### src/rtl/usb_rx_txn_ctrl.sv
`default_nettype none
// ============================================================================
// Module   : usb_rx_txn_ctrl
// Brief    : Host transaction sequencer: send packet, classify the device
//            response (ACK/NAK/DATA0/timeout), host-ACK good IN data, retry.
//            Optional error counter enabled by macro USB_RX_ERR_COUNT_EN.
// Revision : 1.0
// ============================================================================
module usb_rx_txn_ctrl #(
  parameter int TIMEOUT_CYCLES = 255,
  parameter int MAX_RETRY      = 8
) (
  input  logic        clock,
  input  logic        reset,
  input  logic        txn_start,
  input  logic        txn_is_in,
  output logic        tx_req,
  output logic        tx_ack_req,
  input  logic        tx_done,
  input  logic        rec_ACK,
  input  logic        rec_NAK,
  input  logic        rec_DATA0,
  input  logic        data_valid,
  input  logic [63:0] data_rec,
  output logic        rx_enable,
  output logic        busy,
  output logic        txn_done,
  output logic        txn_ok,
  output logic [63:0] txn_data,
  output logic [3:0]  retries_used,
  output logic [7:0]  err_count
);

  localparam int                 c_cnt_w     = $clog2(TIMEOUT_CYCLES + 1);
  localparam logic [c_cnt_w-1:0] c_cnt_last  = c_cnt_w'(TIMEOUT_CYCLES - 1);
  localparam logic [3:0]         c_max_retry = 4'(MAX_RETRY);

  typedef enum logic [2:0] {
    S_IDLE        = 3'd0,
    S_SEND        = 3'd1,
    S_WAIT_TX     = 3'd2,
    S_WAIT_RESP   = 3'd3,
    S_SEND_ACK    = 3'd4,
    S_WAIT_ACK_TX = 3'd5,
    S_RETRY       = 3'd6,
    S_FINISH      = 3'd7
  } state_t;

  state_t             r_state;
  state_t             w_next;
  logic               r_is_in;
  logic [c_cnt_w-1:0] r_cnt;
  logic               r_ok;
  logic [63:0]        r_data;
  logic [3:0]         r_retries;
  logic               w_finish_ok;
  logic               w_finish_fail;
  logic               w_latch_data;

  always_comb begin
    w_next        = r_state;
    w_finish_ok   = 1'b0;
    w_finish_fail = 1'b0;
    w_latch_data  = 1'b0;
    case (r_state)
      S_IDLE: begin
        if (txn_start) w_next = S_SEND;
      end
      S_SEND: w_next = S_WAIT_TX;
      S_WAIT_TX: begin
        if (tx_done) w_next = S_WAIT_RESP;
      end
      S_WAIT_RESP: begin
        // A response in the last window cycle still wins over the timeout
        if (rec_ACK) begin
          if (r_is_in) begin
            w_next = S_RETRY;
          end else begin
            w_next      = S_FINISH;
            w_finish_ok = 1'b1;
          end
        end else if (rec_NAK) begin
          w_next = S_RETRY;
        end else if (rec_DATA0) begin
          if (r_is_in && data_valid) begin
            w_next       = S_SEND_ACK;
            w_latch_data = 1'b1;
          end else begin
            w_next = S_RETRY;
          end
        end else if (r_cnt == c_cnt_last) begin
          w_next = S_RETRY;
        end
      end
      S_SEND_ACK: w_next = S_WAIT_ACK_TX;
      S_WAIT_ACK_TX: begin
        if (tx_done) begin
          w_next      = S_FINISH;
          w_finish_ok = 1'b1;
        end
      end
      S_RETRY: begin
        if (r_retries == c_max_retry) begin
          w_next        = S_FINISH;
          w_finish_fail = 1'b1;
        end else begin
          w_next = S_SEND;
        end
      end
      S_FINISH: w_next = S_IDLE;
      default:  w_next = S_IDLE;
    endcase
  end

  always_ff @(posedge clock) begin
    if (reset) begin
      r_state   <= S_IDLE;
      r_is_in   <= 1'b0;
      r_cnt     <= '0;
      r_ok      <= 1'b0;
      r_data    <= '0;
      r_retries <= '0;
    end else begin
      r_state <= w_next;
      if (r_state == S_IDLE && txn_start) begin
        r_is_in   <= txn_is_in;
        r_retries <= '0;
        r_ok      <= 1'b0;
      end
      if (r_state == S_WAIT_TX) begin
        r_cnt <= '0;
      end else if (r_state == S_WAIT_RESP) begin
        r_cnt <= r_cnt + 1'b1;
      end
      if (w_finish_ok) r_ok <= 1'b1;
      if (w_finish_fail) r_ok <= 1'b0;
      // The host ACK always completes, so latching here never exposes data of a failed transaction
      if (w_latch_data) r_data <= data_rec;
      if (r_state == S_RETRY && r_retries != c_max_retry) r_retries <= r_retries + 1'b1;
    end
  end

`ifdef USB_RX_ERR_COUNT_EN
  logic [7:0] r_err_count;

  always_ff @(posedge clock) begin
    if (reset) begin
      r_err_count <= '0;
    end else if (r_state == S_WAIT_RESP && w_next == S_RETRY && r_err_count != 8'hFF) begin
      r_err_count <= r_err_count + 1'b1;
    end
  end

  assign err_count = r_err_count;
`else
  assign err_count = 8'd0;
`endif

  assign tx_req       = (r_state == S_SEND);
  assign tx_ack_req   = (r_state == S_SEND_ACK);
  assign rx_enable    = (r_state == S_WAIT_RESP);
  assign busy         = (r_state != S_IDLE);
  assign txn_done     = (r_state == S_FINISH);
  assign txn_ok       = r_ok;
  assign txn_data     = r_data;
  assign retries_used = r_retries;

endmodule
`default_nettype wire
### config.mk
export PLATFORM = ihp-sg13g2
export DESIGN_NAME = usb_rx_txn_ctrl
export DESIGN_NICKNAME = d
export VERILOG_FILES = /design/src/rtl/usb_rx_txn_ctrl.sv
export SDC_FILE = /design/constraint.sdc
export NUM_CORES = 1
export LEC_CHECK = 0
export ABC_AREA = 1
export BUFFER_PORTS_ARGS = -buffer_cell sg13g2_buf_2
export CAP_MARGIN = 20
export CORE_UTILIZATION = 50
export CTS_CLUSTER_DIAMETER = 60
export DETAILED_ROUTE_END_ITERATION = 8
export GPL_TIMING_DRIVEN = 0
export PLACE_DENSITY = 0.82
export SLEW_MARGIN = 40
export SYNTH_ARGS = -nofsm -noshare
export SYNTH_HDL_FRONTEND = slang
export SYNTH_SLANG_ARGS = --single-unit
### constraint.sdc
create_clock -name clock -period 1.2 [get_ports clock]
set_input_delay 0.12 -clock clock [delete_from_list [all_inputs] [get_ports clock]]
set_output_delay 0.12 -clock clock [all_outputs]
set_load 0.005 [all_outputs]
Word level (Yosys, flattened, before mapping):

Cells that the tools add are included.

* memories kept: 0
* output and inout bits: 82
* memory bits (writable): 0
* memory bits (read-only): 0
* logic and storage cells: 58
* bits of input ports: 73
* bits in latches: 0
* flip-flop bits (word level): 81

* shift operators: 0
* reduce and logical (&&, ||, !) cells: 10
* div/mod/pow operators: 0
* $lt $le $gt $ge: 0
* equal/unequal tests: 14
* mux-type cells: 26
* bitwise operators: 0
* $mul: 0
* add/sub/neg operators: 2

Operators by type and width (number)
* 3-bit two-way mux: 8
* 3-bit one-hot mux with 8 select lines: 1
* 1-bit two-way mux: 13
* 3-bit equality test (second input constant): 4
* 8-bit by 1-bit adder with 8-bit output (second input constant): 1
* 8-bit equality test (second input constant): 1
* 4-bit two-way mux: 2
* 3-bit by 2-bit equality test with 1-bit output (second input constant): 2
* 2-bit != test (second input constant): 3
* 5-bit by 4-bit != test with 1-bit output (second input constant): 1
* 4-bit by 1-bit adder with 4-bit output (second input constant): 1
* 4-bit equality test (second input constant): 1
* 4-bit != test (second input constant): 1
* 4-bit AND reduction: 1
* 2-bit nonzero test: 2
* 2-bit OR reduction: 2
* 3-bit by 1-bit equality test with 1-bit output (second input constant): 1
* 1-bit logical AND: 3
* 3-bit zero test: 1
* 3-bit nonzero test: 1
* 2-bit two-way mux: 1
* 1-bit one-hot mux with 2 select lines: 1

Logic depth before layout (Yosys ltp):

Gate-level depths: netlist (run 1).

* depth after elaboration: 6
* mapped depth: 9
* gate-level depth less buffers: 9

Worst setup path before layout (run 1):

No wires, ideal clock.

* path type: reg-to-reg
* from: register r_state[2]
* to: register r_data[28] (netlist: txn_data[28])
* cell stages (with the launch flop): 9
* data required time: 1.077 ns
* slack: 0.179 ns
* arrival: 0.898 ns
* path through: dfrbpq_1 inv_2 nand3_1 inv_2 nand2_1 buf_4 buf_4 o21ai_1 a21oi_1

* word-level cells in the longest chain between the ends: 2

RTL lines
* start: declaration: RTL line 49 `state_t r_state;`
* start signal: assignment: RTL line 124 `r_state <= w_next;`
* 3-bit by 2-bit equality test with 1-bit output
* via rx_enable: RTL line 25 `output logic rx_enable,`
* 1-bit two-way mux: RTL line 65 `case (r_state)`
* end signal: assignment: RTL line 138 `if (w_latch_data) r_data <= data_rec;`
* end: declaration: RTL line 54 `logic [63:0] r_data;`

The timed path passes the listed nets, and every way through them passes these cells.
A chain may end at the register's enable or synchronous reset.

Final worst setup path (run 1):

* from: register r_state[2]
* to: register r_data[61] (netlist: txn_data[61])

* word-level cells in the longest chain between the ends: 2

RTL lines (RTL line)
* 3-bit by 2-bit equality test with 1-bit output: 65
* 1-bit two-way mux: 65

No other way between the ends.

==> results of run 1 <==
[through the flow]
stage	setup TNS, ps	total power [uW]	utilization
after floorplan	0	4190	-
after global placement	-291	4400	0.663
after detailed placement	-19820	4430	0.675
after CTS	0	6350	0.780
after global routing	-230	6640	0.804
final	0	6420	0.804
[sequential cells by signal, summed over array words and instances, names as in the netlist]
name / count
r_is_in: 1
retries_used: 4
r_cnt: 8
txn_data: 64
r_state: 3
txn_ok: 1
[critical path: cells and delay by family, from the launching register on]
kind                   cells  cell delay [ps]
AOI/OAI and AO/OA          2              230
buffers and inverters      6              430
DFF                        1              190
and+or+nand+nor            2              220
[layout make-up]
type | instances | area [um^2] | area share
clock buffers | 17 | 392 | 0.0372
tie cells | 89 | 646 | 0.0612
repair buffers | 226 | 2600 | 0.247
inverters | 83 | 457 | 0.0434
plain buffers | 29 | 312 | 0.0296
multi-input cells | 234 | 2080 | 0.197
flip-flops and latches | 81 | 3970 | 0.377
clock inverters | 15 | 81.6 | 0.00774
[per-layer routing]
metal / wire [um] / vias to the layer above / global-route usage / part of all wire
Metal1: - / 2020 / - / -
Metal2: 11600 / 1929 / 0.319 / 0.56
Metal3: 7220 / 251 / 0.143 / 0.35
Metal4: 1740 / 4 / 0.00508 / 0.084
Metal5: 36 / - / 0 / 0.0017
[cells in the mapped netlist, types with 2 or more instances]
cell	number	area (um^2)
dfrbpq_1	81	3970
inv_1	81	441
a21oi_1	75	680
o21ai_1	71	644
nand2_1	31	225
nor2_1	28	203
buf_1	15	109
nand3_1	10	90.7
buf_4	9	131
nor3_1	9	81.6
buf_2	5	45.4
nor2b_1	4	36.3
inv_2	2	14.5
nand2b_1	2	18.1
nand3b_1	2	25.4
[where the power goes]
group          total, uW  internal (uW)  switching [uW]
logic                772            355             417
registers           3810           3760            48.5
clock network       1830           1040             791
[cells by family after synthesis]
kind of cell	after synthesis	synth area share
other cells	2	0.00215
flops	81	0.588
compound gates	146	0.196
simple gates	88	0.104
buf+inv	112	0.110
[repair_timing]
action / CTS / global route
pin swaps: 2 / 9
gates cloned: 0 / 0
endpoints found under the setup margin: 64 / 61
endpoints found under the hold margin: 53 / 1
setup buffers: 3 / 3
gates resized for setup: 15 / 38
hold buffers: 52 / 1
[how the worst min path moves through the flow]
| stage | startpoint | slack, ps | cells after the start | to |
|---|---|---|---|---|
| CTS | data_rec[51] | 1 | 3 | txn_data[51] |
| global route | data_rec[34] | -4 | 3 | txn_data[34] |
| finish | data_rec[5] | 20 | 3 | txn_data[5] |
| global placement | reset | 270 | 2 | retries_used[1] |
| floorplan | reset | 170 | 1 | r_state[0] |
| detailed placement | reset | 270 | 2 | retries_used[1] |
==> summary.txt, run 1 <==
Run status
  – Status: finished, violations left
  – Failing checks: fanout limit

Die
  – Rows: 30
  – Core Region: 13100 um^2
  – Die Ht: around 150 um
  – Starting Density: 0.514
  – Die W: about 150 um
  – N_taps: 0
  – Total Die Area: about 23000 um^2
  – IO Pins: approximately 160

Drt
  – DRC viols: 0
  – Drt initial violations: around 400
  – Via count: 4204
  – Average wire per standard cell: 26.7 um
  – Vias per cell: 5.43
  – Drt pass-1 iters: 5
  – Post-Route WL: 20.6 mm
  – Post-route ant nets: 0

Worst hold path
  – Hold Crit Class: input pin to flip-flop

Clocking
  – CTS clk-pin slew, worst paths: 40 ps
  – CTS sink count: 81
  – H-Tree Depth: 4
  – CTS tree: built
  – CTS max path bufs: 2
  – Clock latency on the worst-skew pair: around 340 ps
  – Total CTS buffers: 17
  – Clock Tree Root: buf_4

Place
  – Placer Congestion: 0.523
  – DP Area: 8860 um^2
  – Dpl ws: -414 ps
  – Dpl cells: between 600 and 700
  – IO Port Bufs: 146
  – DP Wirelength: 13.2 mm

Critical path
  – Critical Path, Cell by Cell: inv_2, nand3_1, inv_2, nand2_2, buf_8, buf_16, buf_4, buf_8, o21ai_1, a21oi_1
  – Worst reg2reg setup slack: 10 ps
  – Critical path class: flip-flop to flip-flop
  – Crit path max fanout: 8
  – Worst r2r src: r_state[2]
  – Crit path DAT: 1400 ps
  – Worst Setup SP: r_state[2]
  – Slowest stage delay, CP: 190 ps
  – Critical Path End Type: flip-flop
  – Worst setup endpoint: txn_data[61]
  – Worst Reg-to-Reg Cells: 10
  – Critical Path Source Type: flip-flop
  – Worst endpoint required time: 1410 ps
  – Worst reg2reg path endpoint: txn_data[61]
  – CP max-delay cell: dfrbpq_2

Power
  – VDD IR max: 10600 uV
  – LEAKAGE: 0.253 uW
  – Pwr Density: around 600 nW/um^2

Synth
  – Synth warn: 1
  – Main synth FF type: dfrbpq_1
  – Synth Area per Inst: approximately 16 um^2
  – Seq cells post-synth: 81
  – Synthesized area: 6750 um^2
  – Synth Instances: about 430
  – Seq/Total Area, Yosys: 0.588
  – Yosys cell types: 19

Finish
  – Area delta synth->final: 56.3%
  – Commonest cells after routing, fill and taps aside: buf_2 (157), inv_1 (95), tiehi (81)
  – # fillers: 497
  – Non-filler cells, final: 774
  – Nets: 834
  – N_diodes: 0
  – Share of cells above drive strength 1: 0.273
  – Most common cell after layout, fill and taps aside: buf_2
  – Finished Cell Area: ~11000 um^2

STA
  – Final hold violations: 0
  – Fmax: 842 MHz
  – Slew Viols, Final: 0
  – Max-fanout violation count: 1
  – Final setup viols: 0
  – Worst setup margin: 11.7 ps
  – Min cycle time layout: 1190 ps
  – Worst slew margin: 0.915
  – RSZ-0062 raised after global routing: yes
  – Final hold slack: 15.2 ps
  – Period utilisation layout: 0.990
  – Slew @ Worst Pin: 214 ps
  – Worst Skew: 7.34 ps

Global routing
  – Vias in the first global route: 3881
  – Maximum number of pins on one net before global-route repair: 17
  – Global-route wire length before repair: 27.7 mm
  – Initial antenna violation count: 0
  – Global Route Usage Sum: 0.112
  – GRT Residual Overflow: 0

Flow run
  – Max_cap viols: 0
No activity file was read; power rests on OpenSTA's default activity.
==> run 2: changes to the inputs <==
Settings changed: SETUP_SLACK_MARGIN from default to 0.5.
==> summary.txt, run 2 (synthesized netlist as in run 1, its figures left out) <==
Drt
  – DRC viols: 0
  – Via count: 5798
  – Post-Route WL: roughly 33 mm
  – Average wire per standard cell: 36.1 um
  – Vias per cell: 6.34
  – Drt initial violations: 775
  – Drt pass-1 iters: 5
  – Post-route ant nets: 0

Finish
  – # fillers: 174
  – Share of cells above drive strength 1: 0.346
  – Max reg flops: 64
  – N_diodes: 0
  – Multi-input gate area: 2280 um^2
  – Most common cell after layout, fill and taps aside: buf_1
  – Area delta synth->final: 86.4%
  – Finished Cell Area: 12600 um^2
  – Storage cell area: around 4000 um^2
  – Nets: 975
  – Commonest cells after routing, fill and taps aside: buf_1 (152), buf_2 (141), inv_1 (89)

Global routing
  – Global Route Usage Sum: 0.134
  – Global-route wire length before repair: 33.5 mm
  – Vias in the first global route: 4578
  – Initial antenna violation count: 0
  – Maximum number of pins on one net before global-route repair: 17
  – GRT Residual Overflow: 0

Critical path
  – Worst Reg-to-Reg Cells: 8
  – Critical Path Source Type: flip-flop
  – Crit path DAT: 1540 ps
  – Worst r2r src: r_is_in
  – Critical path class: flip-flop to flip-flop
  – Worst reg2reg path endpoint: txn_data[42]
  – Crit path max fanout: 8
  – Worst Setup SP: r_is_in
  – Critical Path End Type: flip-flop
  – Worst reg2reg setup slack: -140 ps
  – Worst endpoint required time: 1400 ps

Clocking
  – H-Tree Depth: 4
  – CTS max path bufs: 2
  – CTS tree: built
  – Clock Tree Root: buf_4
  – CTS clk-pin slew, worst paths: 40 ps
  – CTS sink count: approximately 80
  – Total CTS buffers: 17
  – Clock latency on the worst-skew pair: between 300 and 400 ps

STA
  – Slew @ Worst Pin: 321 ps
  – Min cycle time layout: 1340 ps
  – Fmax: 748 MHz
  – Worst slew margin: 0.872
  – Setup tns final: -344 ps
  – Period utilisation layout: 1.11
  – Worst Skew: 10.1 ps
  – Final setup viols: 8
  – Final hold violations: 0
  – Max-fanout violation count: 1
  – RSZ-0062 raised after global routing: yes
  – Worst setup margin: -137 ps
  – Final hold slack: 9.20 ps
  – Slew Viols, Final: 0

Power
  – Sw Share: 0.241
  – Internal power: 5450 uW
  – Power Total: 7180 uW
  – Reg power frac: 0.531
  – LEAKAGE: around 0.21 uW
  – Psw: 1730 uW
  – Combinational power share: 0.194
  – VDD IR max: 9010 uV
  – Pwr Density: 571 nW/um^2
  – Clock share of power: 0.275

Run status
  – Status: finished, violations left
  – Failing checks: fanout limit, setup timing

Die
  – Core Region: between 10000 and 15000 um^2
  – N_taps: 0
  – Starting Density: 0.514
  – IO Pins: about 160
  – Rows: 30
  – Die Ht: 151 um
  – Total Die Area: 22900 um^2
  – Die W: 151 um

Worst hold path
  – Hold EP: txn_data[7]
  – Beginning of the worst hold path: data_rec[7]
  – Hold Crit Class: input pin to flip-flop
  – Hold depth: 3

Flow run
  – Max_cap viols: 0

Place
  – DP Area: 8920 um^2
  – Placer Congestion: 0.534
  – IO Port Bufs: 146
  – DP Wirelength: ~13 mm
run 2: cell types whose count changed in the layout (fill, tap and decap cells not counted), moves of 15 or more:
cell and delta:
a21oi_1 -15, a21oi_2 +15, buf_1 +125, buf_2 -16
buf_8 +28, dfrbpq_1 -41, dfrbpq_2 +41
run 2: cell type report:
cell class                      instances  share of cell area
Tie cell                               89              0.0514
Sequential cell                        81               0.322
Clock inverter                         15             0.00649
Inverter                               83              0.0384
Buffer                                 29              0.0377
Clock buffer                           17              0.0312
Multi-Input combinational cell        234               0.181
Timing Repair Buffer                  367               0.332
run 2: what timing repair did:
| action | CTS | global route |
|---|---|---|
| setup buffers | 96 | 50 |
| hold buffers | 47 | 7 |
| endpoints found under the hold margin | 49 | 7 |
| endpoints found under the setup margin | 155 | 155 |
| resized for setup | 103 | 87 |
| pin swaps | 32 | 22 |
run 2: metal layers:
layer,vias up,wire (um),global-route usage
Metal1,2309,-,-
Metal2,2777,14900,0.373
Metal4,27,5840,0.0136
Metal3,685,12100,0.176
Metal5,-,165,0
run 2: through the flow:
step	util	std cells	setup slack [ps]
global route	0.959	915	-182
detailed placement	0.680	683	-379
floorplan	-	516	200
global placement	0.668	662	43.3
CTS	0.876	858	103
finish	0.959	915	-137
run 2: worst max-delay path, stage by stage (launching register included):
cell      delay, ps
dfrbpq_2        200
nand3_1         130
nor2b_2         100
nand2_2         100
buf_8           100
buf_16           90
buf_8            80
o21ai_1         270
a21oi_2         130
run 2: power groups by stage:
stage               clock network (uW)  registers, uW  logic, uW
detailed placement                   0           3870        615
CTS                               1830           3800       1020
global route                      2040           3810       1470
finish                            1980           3810       1390
global placement                     0           3860        588
floorplan                            0           3850        382
run 2: worst max path at each step:
stage | depth (start not counted) | slack [ps] | endpoint
after floorplan | 8 | 200 | txn_data[28]
after global placement | 7 | 40 | txn_data[4]
after detailed placement | 9 | -380 | txn_data[14]
after CTS | 8 | 100 | txn_data[9]
after global routing | 9 | -180 | txn_data[42]
final | 8 | -140 | txn_data[42]
==> run 3: changes to the inputs <==
Settings changed: CELL_PAD_IN_SITES_DETAIL_PLACEMENT from default to 0, CELL_PAD_IN_SITES_GLOBAL_PLACEMENT from default to 2, CORE_UTILIZATION 50 to 31, PLACE_DENSITY 0.82 to default, PLACE_DENSITY_LB_ADDON from default to 0.1.
==> summary.txt, run 3 (synthesized netlist as in run 1, its figures left out) <==
Flow run
  – Max_cap viols: 0

Die
  – Rows: 38
  – Core Region: 21100 um^2
  – Starting Density: 0.320
  – IO Pins: 155
  – Die W: 183 um
  – Total Die Area: 33300 um^2
  – Die Ht: 183 um
  – N_taps: 0

Finish
  – Most common cell after layout, fill and taps aside: buf_2
  – Nets: 866
  – # fillers: approximately 1200
  – Max reg flops: 64
  – Share of cells above drive strength 1: 0.330
  – Final Util: 0.552
  – Commonest cells after routing, fill and taps aside: buf_2 (146), buf_1 (98), inv_1 (90)
  – Area delta synth->final: 72.5%
  – N_diodes: 0

Place
  – Dpl ws: -493 ps
  – DP Wirelength: 13.5 mm
  – Placer Congestion: 0.518
  – IO Port Bufs: ~150

STA
  – Worst Skew: ~2.9 ps
  – Min cycle time layout: 1260 ps
  – Worst setup margin: -56.0 ps
  – Setup tns final: -347 ps
  – Worst slew margin: 0.888
  – RSZ-0062 raised after global routing: yes
  – Final hold violations: 0
  – Period utilisation layout: 1.05
  – Max-fanout violation count: 1
  – Slew @ Worst Pin: 280 ps
  – Slew Viols, Final: 0
  – Final hold slack: around 32 ps
  – Final setup viols: 9
  – Fmax: 796 MHz

Critical path
  – Critical Path Source Type: flip-flop
  – Crit path max fanout: 4
  – Critical path class: flip-flop to flip-flop
  – Worst endpoint required time: 1370 ps
  – Crit path DAT: 1430 ps
  – Critical Path End Type: flip-flop

Clocking
  – Clock Tree Root: buf_8
  – Clock latency on the worst-skew pair: between 200 and 300 ps
  – CTS clk-pin slew, worst paths: 30 ps
  – CTS sink count: 81
  – CTS tree: built
  – H-Tree Depth: 4
  – Total CTS buffers: 17
  – CTS max path bufs: 2

Power
  – LEAKAGE: 0.677 uW
  – Pwr Density: 657 nW/um^2
  – Power Total: 7650 uW
  – VDD IR max: 16800 uV

Drt
  – Vias per cell: 4.56
  – Average wire per standard cell: 22.1 um
  – DRC viols: 0
  – Post-Route WL: 17.8 mm
  – Metal3 routed WL: 7.58 mm
  – Metal4 wire len: 202 um
  – Via count: 3677
  – Post-route ant nets: 0
  – Drt initial violations: 120
  – Metal2 WL: between 10 and 15 mm
  – Drt pass-1 iters: 4

Global routing
  – Global-route wire length before repair: ~27 mm
  – Initial antenna violation count: 0
  – Global Route Usage Sum: 0.0717
  – Maximum number of pins on one net before global-route repair: 17
  – Vias in the first global route: roughly 3900
  – GRT Residual Overflow: 0

Run status
  – Failing checks: fanout limit, setup timing
  – Status: finished, violations left

Worst hold path
  – Hold Crit Class: input pin to flip-flop
[run 3: per-layer routing]
metal   track usage  part of all wire  vias up
Metal3        0.113              0.43       40
Metal2        0.182              0.56     1539
Metal5            0                 0        -
Metal4            0             0.011        0
Metal1            -                 -     2098
[run 3: cell type report]
| cell class | count | area (um^2) | area share |
|---|---|---|---|
| plain buffers | 29 | 642 | 0.0552 |
| clock buffers | 17 | 749 | 0.0644 |
| clock inverters | 15 | 81.6 | 0.00701 |
| inverters | 83 | 477 | 0.0410 |
| multi-input cells | 234 | 2170 | 0.186 |
| flip-flops and latches | 81 | 4000 | 0.344 |
| tie cells | 89 | 646 | 0.0555 |
| repair buffers | 258 | 2870 | 0.247 |
[run 3: per-stage QoR]
stage | cell area (um^2) | std cells
after global placement | 8770 | 662
after detailed placement | 8920 | 683
final | 11600 | 806
after global routing | 11600 | 806
after floorplan | 7440 | 516
after CTS | 11300 | 776
[run 3: timing repair]
action / in CTS / in global routing
setup buffers: 59 / 30
hold buffers: 2 / 0
hold endpoints to repair: 3 / 0
gates cloned: 0 / 0
gates resized for setup: 113 / 32
pin swaps: 31 / 9
setup endpoints to repair: 114 / 154
[run 3: worst paths after layout]
check	startpoint	end	slack, ps	cells past startpoint
worst min register to register	txn_data[14]	txn_data[14]	280	2
worst max-delay path	r_state[2]	r_cnt[6]	-60	14
worst max register to register	r_state[2]	r_cnt[6]	-60	14
worst min-delay path	data_rec[21]	txn_data[21]	30	3
[run 3: power breakdown]
group          internal, uW  switching (uW)
registers              3770            33.6
clock network          2030             912
logic                   414             491
total                  6220            1440
[run 3: critical path: stages (launching register included)]
cell and delay (ps):
dfrbpq_2 190, inv_2 30, nand3_1 90, buf_1 90, buf_1 60, buf_1 60, buf_1 60, buf_2 80
buf_8 80, nor2_2 80, nand2_2 80, buf_1 90, nor2b_2 70, nor2_2 40, nor2_1 40
